==> config.mk <==
export PLATFORM = ihp-sg13g2
export DESIGN_NAME = softmax_norm_flat
export DESIGN_NICKNAME = d
export VERILOG_FILES = /design/src/rtl/softmax_norm_if.sv /design/src/rtl/softmax_norm.sv /design/src/flat_wrapper.sv
export SDC_FILE = /design/constraint.sdc
export NUM_CORES = 1
export LEC_CHECK = 0
export BUFFER_PORTS_ARGS = -buffer_cell sg13g2_buf_2
export CORE_ASPECT_RATIO = 0.6
export CORE_MARGIN = 30
export CORE_UTILIZATION = 50
export DETAILED_ROUTE_END_ITERATION = 10
export GPL_ROUTABILITY_DRIVEN = 1
export PLACE_DENSITY = 0.64
export SLEW_MARGIN = 20
export SYNTH_ARGS = -nofsm -noshare
export SYNTH_HDL_FRONTEND = slang
export SYNTH_SLANG_ARGS = --single-unit
==> constraint.sdc <==
create_clock -name clk -period 7.6 [get_ports clk]
set_clock_uncertainty 0.05 [all_clocks]
set_input_delay 0 -clock clk [delete_from_list [all_inputs] [get_ports clk]]
set_output_delay 0 -clock clk [all_outputs]
set_load 0.01 [all_outputs]
==> src/rtl/softmax_norm_if.sv <==
// Stream bundle for softmax_norm: exponential words in, probabilities out.
// The slave modport is the normaliser's view; master is the surrounding fabric.
interface softmax_norm_if #(
  parameter int OUT_W = 16
);
  logic             in_valid;
  logic             in_ready;
  logic [20:0]      in_exp;
  logic             in_last;
  logic             out_valid;
  logic             out_ready;
  logic [OUT_W-1:0] out_prob;
  logic             out_last;

  modport master (
    output in_valid, in_exp, in_last, out_ready,
    input  in_ready, out_valid, out_prob, out_last
  );

  modport slave (
    input  in_valid, in_exp, in_last, out_ready,
    output in_ready, out_valid, out_prob, out_last
  );
endinterface

==> src/rtl/softmax_norm.sv <==
// Softmax normaliser: buffers one vector of exponential words, sums them, then
// divides each word by the sum with a restoring divider. Option: SOFTMAX_NORM_ROUND_EN.
module softmax_norm #(
  parameter int N_MAX = 16,
  parameter int OUT_W = 16
) (
  input  logic          clk,
  input  logic          rst_n,
  softmax_norm_if.slave bus
);
  localparam int IDX_W = $clog2(N_MAX);
  localparam int ALN_W = 47;
  localparam int SUM_W = ALN_W + IDX_W;
  localparam int REM_W = SUM_W + 1;
`ifdef SOFTMAX_NORM_ROUND_EN
  localparam int Q_W = OUT_W + 1;
`else
  localparam int Q_W = OUT_W;
`endif
  localparam int ITER_W = $clog2(Q_W + 1);

  typedef enum logic [1:0] {COLLECT, DIV, OUT} state_t;

  state_t             state;
  logic               in_ready_r;
  logic               out_valid_r;
  logic [OUT_W-1:0]   out_prob_r;
  logic               out_last_r;
  logic [SUM_W-1:0]   acc;
  logic [IDX_W-1:0]   wr_idx;
  logic [IDX_W-1:0]   rd_idx;
  logic [IDX_W-1:0]   last_idx;
  logic [ITER_W-1:0]  iter_cnt;
  logic               loading;

  logic [20:0]        mem [N_MAX];
  logic [SUM_W-1:0]   rem;
  logic [Q_W-1:0]     q;

  logic [REM_W-1:0]   r_sh;
  logic               take;
  logic [SUM_W-1:0]   rem_nxt;
  logic [Q_W-1:0]     q_nxt;
  logic               in_fire;

  function automatic logic [ALN_W-1:0] align_word(input logic [20:0] w);
    return ALN_W'(w[15:0]) << w[20:16];
  endfunction

  // Round half-up on the extra quotient bit; only an all-ones quotient can overflow.
  function automatic logic [OUT_W-1:0] round_sat(input logic [Q_W-1:0] qv);
`ifdef SOFTMAX_NORM_ROUND_EN
    logic [Q_W:0] s;
    s = ({1'b0, qv} + {{Q_W{1'b0}}, 1'b1}) >> 1;
    if (s[Q_W:OUT_W] != '0)
      return {OUT_W{1'b1}};
    else
      return s[OUT_W-1:0];
`else
    return qv;
`endif
  endfunction

  assign bus.in_ready  = in_ready_r;
  assign bus.out_valid = out_valid_r;
  assign bus.out_prob  = out_prob_r;
  assign bus.out_last  = out_last_r;

  assign in_fire = (state == COLLECT) && in_ready_r && bus.in_valid;

  // A zero sum must never set quotient bits, so every probability reads 0.
  always_comb begin
    r_sh    = {rem, 1'b0};
    take    = (acc != '0) && (r_sh >= {1'b0, acc});
    rem_nxt = take ? SUM_W'(r_sh - {1'b0, acc}) : SUM_W'(r_sh);
    q_nxt   = q | ({{(Q_W-1){1'b0}}, take} << (ITER_W'(Q_W - 1) - iter_cnt));
  end

  always_ff @(posedge clk) begin
    if (in_fire)
      mem[wr_idx] <= bus.in_exp;
  end

  always_ff @(posedge clk) begin
    if (state == DIV) begin
      if (loading) begin
        rem <= SUM_W'(align_word(mem[rd_idx]));
        q   <= '0;
      end else begin
        rem <= rem_nxt;
        q   <= q_nxt;
      end
    end
  end

  always_ff @(posedge clk or negedge rst_n) begin
    if (!rst_n) begin
      state       <= COLLECT;
      in_ready_r  <= 1'b0;
      out_valid_r <= 1'b0;
      out_prob_r  <= '0;
      out_last_r  <= 1'b0;
      acc         <= '0;
      wr_idx      <= '0;
      rd_idx      <= '0;
      last_idx    <= '0;
      iter_cnt    <= '0;
      loading     <= 1'b0;
    end else begin
      case (state)
        COLLECT: begin
          in_ready_r <= 1'b1;
          if (in_fire) begin
            acc    <= acc + SUM_W'(align_word(bus.in_exp));
            wr_idx <= wr_idx + IDX_W'(1);
            if (bus.in_last || wr_idx == IDX_W'(N_MAX - 1)) begin
              last_idx   <= wr_idx;
              rd_idx     <= '0;
              in_ready_r <= 1'b0;
              loading    <= 1'b1;
              state      <= DIV;
            end
          end
        end
        DIV: begin
          if (loading) begin
            loading  <= 1'b0;
            iter_cnt <= '0;
          end else begin
            iter_cnt <= iter_cnt + ITER_W'(1);
            if (iter_cnt == ITER_W'(Q_W - 1)) begin
              out_prob_r  <= round_sat(q_nxt);
              out_last_r  <= (rd_idx == last_idx);
              out_valid_r <= 1'b1;
              state       <= OUT;
            end
          end
        end
        OUT: begin
          if (bus.out_ready) begin
            out_valid_r <= 1'b0;
            if (rd_idx == last_idx) begin
              acc        <= '0;
              wr_idx     <= '0;
              in_ready_r <= 1'b1;
              state      <= COLLECT;
            end else begin
              rd_idx  <= rd_idx + IDX_W'(1);
              loading <= 1'b1;
              state   <= DIV;
            end
          end
        end
        default: state <= COLLECT;
      endcase
    end
  end
endmodule

==> src/flat_wrapper.sv <==
// flat-port wrapper written by rule: the top's interface ports become plain ports
module softmax_norm_flat 
#(
  parameter int N_MAX = 16,
  parameter int OUT_W = 16
)
  (clk, rst_n, bus_in_valid, bus_in_exp, bus_in_last, bus_out_ready, bus_in_ready, bus_out_valid, bus_out_prob, bus_out_last);
  softmax_norm_if #(.OUT_W(OUT_W)) bus_i ();
  input  logic clk;
  input  logic rst_n;
  input wire logic [$bits(bus_i.in_valid)-1:0] bus_in_valid;
  input wire logic [$bits(bus_i.in_exp)-1:0] bus_in_exp;
  input wire logic [$bits(bus_i.in_last)-1:0] bus_in_last;
  input wire logic [$bits(bus_i.out_ready)-1:0] bus_out_ready;
  output wire logic [$bits(bus_i.in_ready)-1:0] bus_in_ready;
  output wire logic [$bits(bus_i.out_valid)-1:0] bus_out_valid;
  output wire logic [$bits(bus_i.out_prob)-1:0] bus_out_prob;
  output wire logic [$bits(bus_i.out_last)-1:0] bus_out_last;
  assign bus_i.in_valid = bus_in_valid;
  assign bus_i.in_exp = bus_in_exp;
  assign bus_i.in_last = bus_in_last;
  assign bus_i.out_ready = bus_out_ready;
  assign bus_in_ready = bus_i.in_ready;
  assign bus_out_valid = bus_i.out_valid;
  assign bus_out_prob = bus_i.out_prob;
  assign bus_out_last = bus_i.out_last;
  softmax_norm #(.N_MAX(N_MAX), .OUT_W(OUT_W)) u_core (.clk(clk), .rst_n(rst_n), .bus(bus_i));
endmodule
[Word level (Yosys, flattened, before mapping)]
Memories as Yosys holds them, arrays and structs flattened.
Cells that the tools add are included.
Storage, ports and cells
  flip-flop bits (word level): 157
  RAM bits: 336
  bits of input ports: 26
  output and inout port bits: 19
  memories: 1
Operators by class
  add/subtract/negate cells: 6
  order comparisons: 1
  equality and inequality tests: 12
  shift-type cells: 3
  muxes and demuxes: 39
  bitwise gates (word level): 2
  reduce and logical (&&, ||, !) cells: 17
Memories
  u_core.mem: depth 16, bits a word 21, rd ports 1, clocked after memory_dff 0, write ports 1, RTL line softmax_norm.sv:36  | logic [20:0] mem [N_MAX];
Operators by type and width (count)
  51-bit two-way mux: 4
  51-bit case mux with 2 select lines: 1
  16-bit by 5-bit left shift with 47-bit output: 2
  52-bit by 51-bit >= comparator with 1-bit output: 1
  51-bit by 47-bit adder with 51-bit output: 1
  51-bit nonzero test: 1
  51-bit subtractor: 1
  47-bit two-way mux: 1
  4-bit two-way mux: 7
  16-bit bitwise OR: 1
  4-bit case mux with 2 select lines: 2
  1-bit by 5-bit left shift with 16-bit output: 1
  5-bit AND reduction: 3
  1-bit two-way mux: 14
  2-bit two-way mux: 5
  2-bit != test (second input constant): 5
  3-bit AND reduction: 3
  4-bit by 1-bit adder with 4-bit output (second input constant): 2
  4-bit AND reduction: 2
  2-bit case mux with 3 select lines: 1
  5-bit by 1-bit adder with 5-bit output (second input constant): 1
  5-bit by 4-bit equality test with 1-bit output (second input constant): 1
  5-bit two-way mux: 1
  4-bit by 5-bit subtractor with 5-bit output (first input constant): 1
  other kinds (13): 18

[Depth between registers and ports, before layout]
Gate-level depths: netlist (run 1).
  depth in word-level cells: 5
  gate-level depth with buffers: 29
  mapped depth without buffers: 19

[Worst setup path after synthesis (run 1)]
No wires, ideal clock.
  path kind: input to register
  start: in bus_in_exp[17]
  end: reg u_core.acc[49]
  library setup time: 119 ps
  data arrival time: 2879 ps
  required time: 7431 ps
  slack: 4552 ps
  stages: 27
  cell sequence: buf_8 > buf_16 > mux4_1 > mux4_1 > buf_2 > a21o_1 > buf_2 > xnor2_1 > nand4_1 > nor4_2 > and4_1 > buf_4 > nor3_2 > a221oi_1 > buf_2 > o21ai_1 > or4_1 > buf_4 > and3_1 > buf_4 > a21o_1 > a21oi_2 > o21ai_1 > buf_4 > o21ai_1 > nand2_1 > a21o_1
On the way
  longest elaborated chain between the ends: 4
Ends and longest elaborated chain
  start: declaration: RTL line flat_wrapper.sv:12  | input wire logic [$bits(bus_i.in_exp)-1:0] bus_in_exp;
  16-bit by 5-bit left shift with 47-bit output: RTL line softmax_norm.sv:47  | return ALN_W'(w[15:0]) << w[20:16];
  51-bit by 47-bit adder with 51-bit output: RTL line softmax_norm.sv:114  | acc <= acc + SUM_W'(align_word(bus.in_exp));
  51-bit two-way mux: RTL line softmax_norm.sv:113  | if (in_fire) begin
  51-bit case mux with 2 select lines: RTL line softmax_norm.sv:110  | case (state)
  end signal: assignment: RTL line softmax_norm.sv:114
  end: declaration: RTL line softmax_norm.sv:29  | logic [SUM_W-1:0] acc;
Every way passes these cells. The select of a mux whose other input is x is not followed.
A chain may end at the register's enable or synchronous reset.

[Final worst setup path (run 1)]
  start: in bus_in_exp[17]
  end: reg u_core.acc[35]
Same word-level chain as after synthesis.

==> results.cfg, run 1 <==
[status]
status = finished, violations left
violations = fanout limit

[routing]
routedWlPerCell_um = 35.81
wl_metal3_mm = 72.80
drt-metal2-wl_mm = 52.85
drc = 0
drt-initial-drc-count = 1263
antenna_left = 0
routed_wl_mm = 129.5
wl_metal4_mm = 3.538
num_vias = 24167
first_pass_iters = 5
avgViaCountPerCell = 6.682

[placement]
io_buffers = 44
pre_cts_ws_ns = 3.233
place_hpwl_mm = 103.0
place_congestion = 0.5469
postPlaceCellArea_um2 = 58500

[clock_network]
cts_tree = done
htreeDepth = 4
cts_root_buf = buf_16
cts_buffer_depth = 3
cts_resized = 0
path_clk_slew_ns = 0.02
cts_buffers = 79
cts.sinks = 493
clock_latency_ns = 0.33

[power_and_ir_drop]
p_per_area_nw_per_um2 = 173.8
vdd_drop_max_v = 0.003057
leakagePower_nw = 3456

[global_routing]
grt_max_degree = 17
grt_overflow = 0
antenna_found_initial = 0
grt_pass1_wl_mm = 191.1
first_global_vias = 25238
grt_use_total_pct = 10.39

[sta]
final-max-slew-violation-count = 0
drv_fanout = 1
setup_viol = 0
layout_setup_ws_ns = 3.390
min_period_ns = 4.210
worst_slew_pin_slew_ns = 1.381
fin_setup_tns_ns = 0
period_share_pct = 55.39
hold_viol = 0
rsz0062_at_grt = false
slew_headroom_pct = 44.91
max_freq_ghz = 0.2375

[logic_synthesis]
synth-seq-cells = 493
yosysSeqAreaShare_pct = 42.71
synth_area_um2 = 56550
synth_cell_types = 38
yosys_warnings = 1
syn_area_per_cell_um2 = 17.81
synth_flop_cell = dfrbpq_1
synthCells = 3175

[die]
die_x_um = 494.2
dieArea_um2 = 158400
core_um2 = 111500
ios = 45
std_cell_rows = 68
tap_cells = 0
dieHeight_um = 320.5
initial_core_util_pct = 50.70

[cells_and_area]
final_layout_size_suffix_gt1_share_pct = 3.981
fin_area_um2 = 62350
n_fill_cell = 5789
multi_input_area_um2 = 28300
synthToLayoutAreaGrowth_pct = 10.25
final_nets = 3641
seq_area_um2 = 24150
antenna_cells = 0

[hold_path]
min_path_type = in2reg

[setup_path]
critPathLaunch = bus_in_exp[17]
endpoint = u_core.acc[35]
crit_type = in2reg
reg2reg_depth = 22
worst_setup_path_end_kind = register
r2r-end = u_core.rem[34]
critPathArrivalTime_ns = 4.36
r2r_setup_slack_ns = 3.52
worst-path-max-fanout = 8
r2r-start = u_core.acc[1]
cp.required_ns = 7.75
start_kind = primary input

[run]
drv_cap = 0
final cells by class:
class,count,share of cell area (%)
multi-input cells,2186,45.39
clock buffers,81,5.893
flip-flops and latches,493,38.74
clock inverters,2,0.02037
tie cells,403,4.691
inverters,96,0.8497
repair buffers,356,4.417
layout by cell type (no fill, tap or decap):
master           n
a21o_1          42
a21oi_1        154
a21oi_2          6
a221oi_1        40
a22oi_1         52
and2_1          61
and3_1          17
and4_1           6
buf_1          302
buf_16          81
buf_2           44
dfrbpq_1       493
dlygate4sd3_1   10
inv_1           93
inv_2            5
mux2_1         414
mux4_1         129
nand2_1        249
nand2b_1        64
nand3_1         63
nand3b_1        24
nand4_1         29
nor2_1         211
nor2_2           2
nor2b_1         61
nor2b_2          1
nor3_1          50
nor3_2           3
nor4_1          32
nor4_2           2
o21ai_1        272
or2_1           21
or3_1           13
or4_1           10
tiehi          403
xnor2_1        127
xor2_1          31
registers in the layout (all words and copies together) (netlist names), 2 cells and up:
register / flops
u_core.wr_idx: 4
u_core.state: 2
u_core.q: 16
u_core.acc: 51
u_core.rem: 51
u_core.iter_cnt: 5
u_core.mem: 336
u_core.rd_idx: 4
u_core.bus.out_prob: 16
u_core.last_idx: 4
synth_stat cells (50+ instances only):
cell type	n	area share, %
a21oi_1	154	2.5
a22oi_1	52	1.0
and2_1	61	0.98
buf_1	288	3.7
buf_2	55	0.88
dfrbpq_1	493	43
inv_1	92	0.89
mux2_1	414	13
mux4_1	129	8.7
nand2_1	249	3.2
nand2b_1	64	1.0
nand3_1	63	1.0
nor2_1	211	2.7
nor2b_1	61	0.98
nor3_1	50	0.80
o21ai_1	272	4.4
xnor2_1	127	3.3
cell families (layout without fill, tap and decap cells):
kind of cell           count (synthesis)  count (layout)  synth area share, %
AND/OR/NAND/NOR                      919             919                14.06
other                                  1             403              0.01283
AO/OA/AOI/OAI                        566             566                9.956
flip-flops                           493             493                42.71
XOR/XNOR                             158             158                4.056
multiplexers                         543             543                21.98
buffers and inverters                495             535                7.232
report_power, final:
part | internal (W) | total, W | switching [W]
sequential | 0.00461 | 0.00507 | 0.000459
clock | 0.00155 | 0.00237 | 0.000822
combinational | 0.00151 | 0.00339 | 0.00188
total | 0.00767 | 0.0108 | 0.00316
worst min path at each step:
stage | slack [ns] | startpoint | cells after the start | end
2_1_floorplan | 0.05 | rst_n | 0 | u_core.acc[0]
3_3_place_gp | 0.18 | rst_n | 1 | u_core.acc[31]
3_5_place_dp | 0.18 | rst_n | 1 | u_core.acc[31]
4_1_cts | 0.02 | bus_in_exp[9] | 3 | u_core.mem[0][9]
5_1_grt | 0.05 | bus_in_exp[9] | 3 | u_core.mem[1][9]
6_report | 0.07 | bus_in_exp[9] | 3 | u_core.mem[0][9]
critical path: stages:
cell	delay, ns
buf_2	0.09
buf_1	0.18
buf_1	0.24
buf_1	0.20
mux2_1	0.21
mux2_1	0.21
a221oi_1	0.36
xnor2_1	0.26
nand4_1	0.27
nor4_2	0.14
and4_1	0.25
nor4_1	0.08
nor3_1	0.17
a221oi_1	0.22
a21o_1	0.19
and2_1	0.10
and3_1	0.09
nor4_1	0.53
o21ai_1	0.17
or4_1	0.20
a21o_1	0.13
a22oi_1	0.07
metrics by stage:
| step | utilization [%] | power (W) | hold WS, ns | instances |
|---|---|---|---|---|
| after global placement | 52.45 | 0.008275 | 0.1778 | 3524 |
| after floorplan | - | 0.007504 | 0.04701 | 3577 |
| after detailed placement | 52.45 | 0.008376 | 0.1832 | 3524 |
| after CTS | 55.90 | 0.01075 | 0.01812 | 3617 |
| final | 55.90 | 0.01083 | 0.07480 | 3617 |
| after global routing | 55.90 | 0.01127 | 0.05085 | 3617 |
per-layer routing:
layer / GRT usage (%) / vias up / part of all wire (%)
Metal1: - / 12054 / -
Metal2: 19.53 / 11373 / 41
Metal5: 0.03410 / - / 0.25
Metal3: 21.48 / 704 / 56
Metal4: 0.1812 / 36 / 2.7
what timing repair did:
action,CTS,global route
endpoints found under the hold margin,52,0
setup buffers,0,0
hold buffers,10,0
Power figures use the tool's default switching activity.
==> inputs of run 2 (changes only) <==
- clock period: 7.6 -> 4.36 ns (I/O delays scaled with it)
==> run 2 against run 1 <==
Against the previous run: the flow still finishes with violations (fanout limit); cell count rose by 0.50%; final area rose by 0.29%; setup slack got worse by 3.0 ns; die area did not move; non-clock buffer count rose by 19; wire length rose by 1.2%; clock power rose by 74%; first-iteration DRC count rose by 13%; core utilization rose by 0.16 points; highest routed layer unchanged.
==> results.cfg, run 2 (same netlist as run 1, synthesis figures left out) <==
[global_routing]
grt_overflow = 0
grt_use_total_pct = 10.48
antenna_found_initial = 0
grt_max_degree = 17
grt_pass1_wl_mm = 192.1
first_global_vias = 24993

[sta]
final-max-slew-violation-count = 0
hold_viol = 0
max_freq_ghz = 0.2499
rsz0062_at_grt = false
period_share_pct = 91.80
setup_viol = 0
drv_fanout = 1
slew_headroom_pct = 43.04
worst_slew_pin_slew_ns = 1.428
fin_setup_tns_ns = 0
min_period_ns = 4.002

[placement]
io_buffers = 44
place_congestion = 0.5366
postPlaceCellArea_um2 = 58660
place_hpwl_mm = 105.8

[die]
std_cell_rows = 68
die_x_um = 494.2
core_um2 = 111500
initial_core_util_pct = 50.70
dieArea_um2 = 158400
ios = 45
tap_cells = 0
dieHeight_um = 320.5

[routing]
drt-initial-drc-count = 1430
avgViaCountPerCell = 6.639
first_pass_iters = 5
drc = 0
routed_wl_mm = 131.0
antenna_left = 0
routedWlPerCell_um = 36.05
num_vias = 24133

[hold_path]
hold-path-endpoint = u_core.wr_idx[1]
min_path_type = in2reg
min_path_cells = 4
hold_start = bus_in_valid

[cells_and_area]
largest_reg_flops = 336
synthToLayoutAreaGrowth_pct = 10.57
n_fill_cell = 5889
layout_common_cells = dfrbpq_1 (493), mux2_1 (414), tiehi (403), buf_1 (311), o21ai_1 (272)
top_regs = u_core.mem x336, u_core.acc x51, u_core.rem x51
final_layout_size_suffix_gt1_share_pct = 4.264
top_register = u_core.mem
seq_area_um2 = 24150
antenna_cells = 0
fin_area_um2 = 62530
final_nets = 3660
multi_input_area_um2 = 28300
final_util_pct = 56.06
final_common_cell = dfrbpq_1

[setup_path]
r2r_setup_slack_ns = 0.36
reg2reg_depth = 22
cp_cell_sequence = buf_1, nor2_1, nor4_1, a21oi_1, o21ai_1, nand3_1, buf_4, nand4_1, and4_1, or2_1, o21ai_1, and4_1, nor3_1, o21ai_1, a221oi_1, or3_1, buf_1, buf_1, nor2_1, xor2_1, a221oi_1, a21oi_1
r2r-end = u_core.rem[15]
worst_setup_path_end_kind = register
worst-path-max-fanout = 8
start_kind = register
critPathArrivalTime_ns = 4.14
r2r-start = u_core.acc[0]
crit_type = reg2reg
worst_path_largest_cell_delay_ns = 0.27
slowest_stage = or3_1
cp.required_ns = 4.49

[power_and_ir_drop]
vdd_drop_max_v = 0.005634
leakagePower_nw = 3426
total_power_w = 0.01892
p_per_area_nw_per_um2 = 302.5

[clock_network]
cts_buffers = 79
clock_latency_ns = 0.33
cts_buffer_depth = 3
cts.sinks = 493
cts_tree = done
htreeDepth = 4
path_clk_slew_ns = 0.02
cts_root_buf = buf_16
cts_resized = 0

[status]
status = finished, violations left
violations = fanout limit

[run]
drv_cap = 0
[run 2: cell types whose count changed in the layout (fill, tap and decap cells not counted)]
cell | previous run | this run
dlygate4sd3_1 | 10 | 9
buf_1 | 302 | 311
buf_4 | 0 | 1
inv_2 | 5 | 4
buf_2 | 44 | 53
inv_1 | 93 | 92
buf_8 | 0 | 2
[run 2: cell type report]
cell class                      instances  area share (%)
Multi-Input combinational cell       2186           45.26
Tie cell                              403           4.677
Sequential cell                       493           38.62
Clock buffer                           82           5.914
Timing Repair Buffer                  375           4.675
Inverter                               96          0.8473
[run 2: how the worst max path moves through the flow]
stage	slack [ns]	start	endpoint	cells past startpoint
floorplan	1.31	bus_in_exp[17]	u_core.acc[49]	27
global placement	0.25	u_core.acc[0]	u_core.rem[15]	21
detailed placement	0.20	u_core.acc[0]	u_core.rem[15]	21
CTS	0.18	u_core.acc[0]	u_core.rem[15]	21
global route	0.001	u_core.acc[0]	u_core.rem[15]	22
finish	0.36	u_core.acc[0]	u_core.rem[15]	22
[run 2: stage by stage]
stage          hold slack, ns  worst slack, ns  std cells
2_1_floorplan         0.04701            1.312       3577
3_3_place_gp           0.1825           0.2468       3542
3_5_place_dp           0.1908           0.2022       3542
4_1_cts               0.01797           0.1831       3633
5_1_grt               0.04538         0.001197       3635
6_report              0.08187           0.3576       3635
[run 2: report_power, final]
part / internal [W] / total (W) / switching [W]
clock: 0.00271 / 0.00412 / 0.00140
sequential: 0.00804 / 0.00887 / 0.000831
combinational: 0.00265 / 0.00593 / 0.00328
[run 2: layer usage]
metal	global-route usage [%]	up-vias	routed length [um]
Metal3	21.82	651	73850
Metal2	19.52	11364	53660
Metal1	-	12089	-
Metal5	0.04689	-	346
Metal4	0.1340	29	3171
[run 2: critical path: cells and delay by family (launching register included)]
| family | cells | cell delay [ns] |
|---|---|---|
| and+or+nand+nor | 10 | 1.61 |
| AOI/OAI and AO/OA | 7 | 1.07 |
| buffers and inverters | 4 | 0.80 |
| DFF | 1 | 0.23 |
| xor gates and xnor gates | 1 | 0.11 |
[run 2: timing repair]
item                                    in CTS  in global routing
setup buffers                                0                  2
hold buffers                                 9                  0
hold endpoints to repair                    44                  0
endpoints found under the setup margin       0                 10
==> inputs of run 3 (changes only) <==
- clock period: 4.36 -> 4.5 ns (I/O delays scaled with it)
==> run 3 against run 2 <==
Against the previous run: the run still ends with fanout limit unresolved; first-iteration DRC count fell by 6.6%; clock-buffer cell count stayed put; sequential power decreased by 3.2%; total power shrank 3.0%; non-clock buffer count shrank 25; final area is 0.29% lower; wire length fell by 0.50%; sequential cell count did not move; core utilization shrank 0.16 points; register-to-register slack improved by 0.22 ns; critical path depth unchanged; clock power down 2%; largest power group unchanged.
==> results.cfg, run 3 (same netlist as run 1, synthesis figures left out) <==
[clock_network]
htreeDepth = 4
cts.sinks = 493
path_clk_slew_ns = 0.03
cts_buffer_depth = 3
cts_root_buf = buf_16
cts_buffers = 79
cts_tree = done
cts_resized = 0
cts_setup_buffers = 0
clock_latency_ns = 0.33

[sta]
worst_slew_pin_slew_ns = 0.8625
slew_headroom_pct = 65.60
final-max-slew-violation-count = 0
min_period_ns = 4.000
setup_viol = 0
rsz0062_at_grt = false
hold_viol = 0
period_share_pct = 88.89
fin_setup_tns_ns = 0
drv_fanout = 1
layout_setup_ws_ns = 0.4998
max_freq_ghz = 0.2500

[setup_path]
worst-path-max-fanout = 7
worst_path_largest_cell_delay_ns = 0.48
cp_cell_sequence = dlygate4sd3_1, buf_2, buf_1, mux2_1, mux4_1, and2_1, a221oi_1, xnor2_1, nand4_1, nor4_2, and4_1, nor4_1, nor3_1, a221oi_1, a21o_1, and2_1, and3_1, nor4_1, o21ai_1, or4_1, a21o_1, a22oi_1
r2r-start = u_core.acc[9]
critPathArrivalTime_ns = 4.15
slowest_stage = nor4_1
reg2reg_depth = 21
critPathBufInv = 3
r2r-end = u_core.rem[3]
start_kind = primary input
worst_setup_path_end_kind = register
cp.required_ns = 4.65
r2r_setup_slack_ns = 0.58
critPathLaunch = bus_in_exp[11]
crit_type = in2reg
crit_family = simple AND/OR/NAND/NOR gates

[cells_and_area]
final_util_pct = 55.90
top_regs = u_core.mem x336, u_core.acc x51, u_core.rem x51
antenna_cells = 0
top_register = u_core.mem
final_common_cell = dfrbpq_1
final_layout_size_suffix_gt1_share_pct = 4.460
final_nets = 3635
largest_reg_flops = 336
synthToLayoutAreaGrowth_pct = 10.25
layout_common_cells = dfrbpq_1 (493), mux2_1 (414), tiehi (403), buf_1 (281), o21ai_1 (272)

[power_and_ir_drop]
pwr-share-seq_pct = 46.8
p_per_area_nw_per_um2 = 294.2
swShare_pct = 29.29
internal_power_w = 0.01297
vdd_drop_max_v = 0.02816
p_clk_share_pct = 21.9
leakagePower_nw = 3450
switchingPower_w = 0.005372
p_comb_share_pct = 31.2

[global_routing]
grt_pass1_wl_mm = 191.2
first_global_vias = 24821
grt_use_total_pct = 10.47
grt_max_degree = 17
use_metal3_pct = 21.65
busiest_layer = Metal3
grtUsagemetal4_pct = 0.2285
antenna_found_initial = 0
grt_overflow = 0
globalRoutemetal2Util_pct = 19.68

[routing]
routed_wl_mm = 130.4
avgViaCountPerCell = 6.691
drc = 0
num_vias = 24154
first_pass_iters = 6
routedWlPerCell_um = 36.11
drt-initial-drc-count = 1335
antenna_left = 0

[placement]
io_buffers = 44
place_congestion = 0.5476
pre_cts_ws_ns = 0.3612
place_hpwl_mm = 104.2

[die]
std_cell_rows = 68
ios = 45
core_um2 = 111500
die_x_um = 494.2
initial_core_util_pct = 50.70
tap_cells = 0
dieArea_um2 = 158400
dieHeight_um = 320.5

[run]
drv_cap = 0

[hold_path]
hold-path-endpoint = u_core.mem[12][12]
hold_start = bus_in_exp[12]
min_path_type = in2reg
min_path_cells = 3

[status]
violations = fanout limit
status = finished, violations left
-- run 3: cell types whose count changed in the layout (fill, tap and decap cells not counted), sizes merged --
cell,change
dlygate4sd3,-1
buf,-24
-- run 3: power groups by stage --
| stage | registers [W] | logic (W) | clock network (W) |
|---|---|---|---|
| after global routing | 0.00868 | 0.00618 | 0.00419 |
| final | 0.00859 | 0.00573 | 0.00402 |
| after detailed placement | 0.00861 | 0.00555 | 0 |
| after CTS | 0.00856 | 0.00559 | 0.00403 |
| after global placement | 0.00855 | 0.00543 | 0 |
| after floorplan | 0.00807 | 0.00460 | 0 |
-- run 3: worst reg2reg max path, stage delays in order (launching register included) --
cell      delay [ns]
dfrbpq_1        0.32
inv_1           0.23
o21ai_1         0.14
a22oi_1         0.07
o21ai_1         0.10
nand3_1         0.28
nand4_1         0.14
and4_1          0.22
or2_1           0.13
o21ai_1         0.16
and4_1          0.13
nor3_1          0.22
o21ai_1         0.20
a221oi_1        0.20
or3_1           0.26
buf_4           0.19
buf_1           0.15
buf_1           0.18
nor2_1          0.08
xor2_1          0.11
a221oi_1        0.18
a21oi_1         0.07
-- run 3: timing repair --
action / 4_1_cts / 5_1_grt
setup endpoints to repair: 0 / 0
hold buffers: 8 / 0
endpoints found under the hold margin: 48 / 0
-- run 3: worst max path at each step --
stage	endpoint	slack (ns)	depth (start not counted)
after global placement	u_core.acc[35]	0.47	22
final	u_core.acc[35]	0.50	22
after detailed placement	u_core.acc[35]	0.36	22
after global routing	u_core.acc[35]	0.23	22
after CTS	u_core.acc[35]	0.60	22
after floorplan	u_core.acc[49]	1.45	27
-- run 3: cell type report --
type	instances	area (um2)
clock buffers	82	3698
multi-input cells	2186	28300
repair buffers	350	2740
tie cells	403	2925
flip-flops and latches	493	24150
inverters	96	529.8
fillers	5793	49190
-- run 3: per-layer routing --
layer | part of all wire [%] | routed length [um] | vias to the layer above
Metal5 | 0.18 | 235 | -
Metal4 | 3.1 | 4012 | 24
Metal3 | 56 | 73330 | 761
Metal2 | 40 | 52800 | 11355
Metal1 | - | - | 12014
-- run 3: per-stage QoR --
step	instance area (um2)	hold WS (ns)	std cells	power [W]
6_report	62350	0.06974	3610	0.01834
5_1_grt	62350	0.03708	3610	0.01905
4_1_cts	62350	0.008672	3610	0.01818
3_5_place_dp	58520	0.1918	3520	0.01416
3_3_place_gp	58520	0.1831	3520	0.01398
2_1_floorplan	59470	0.04701	3577	0.01267
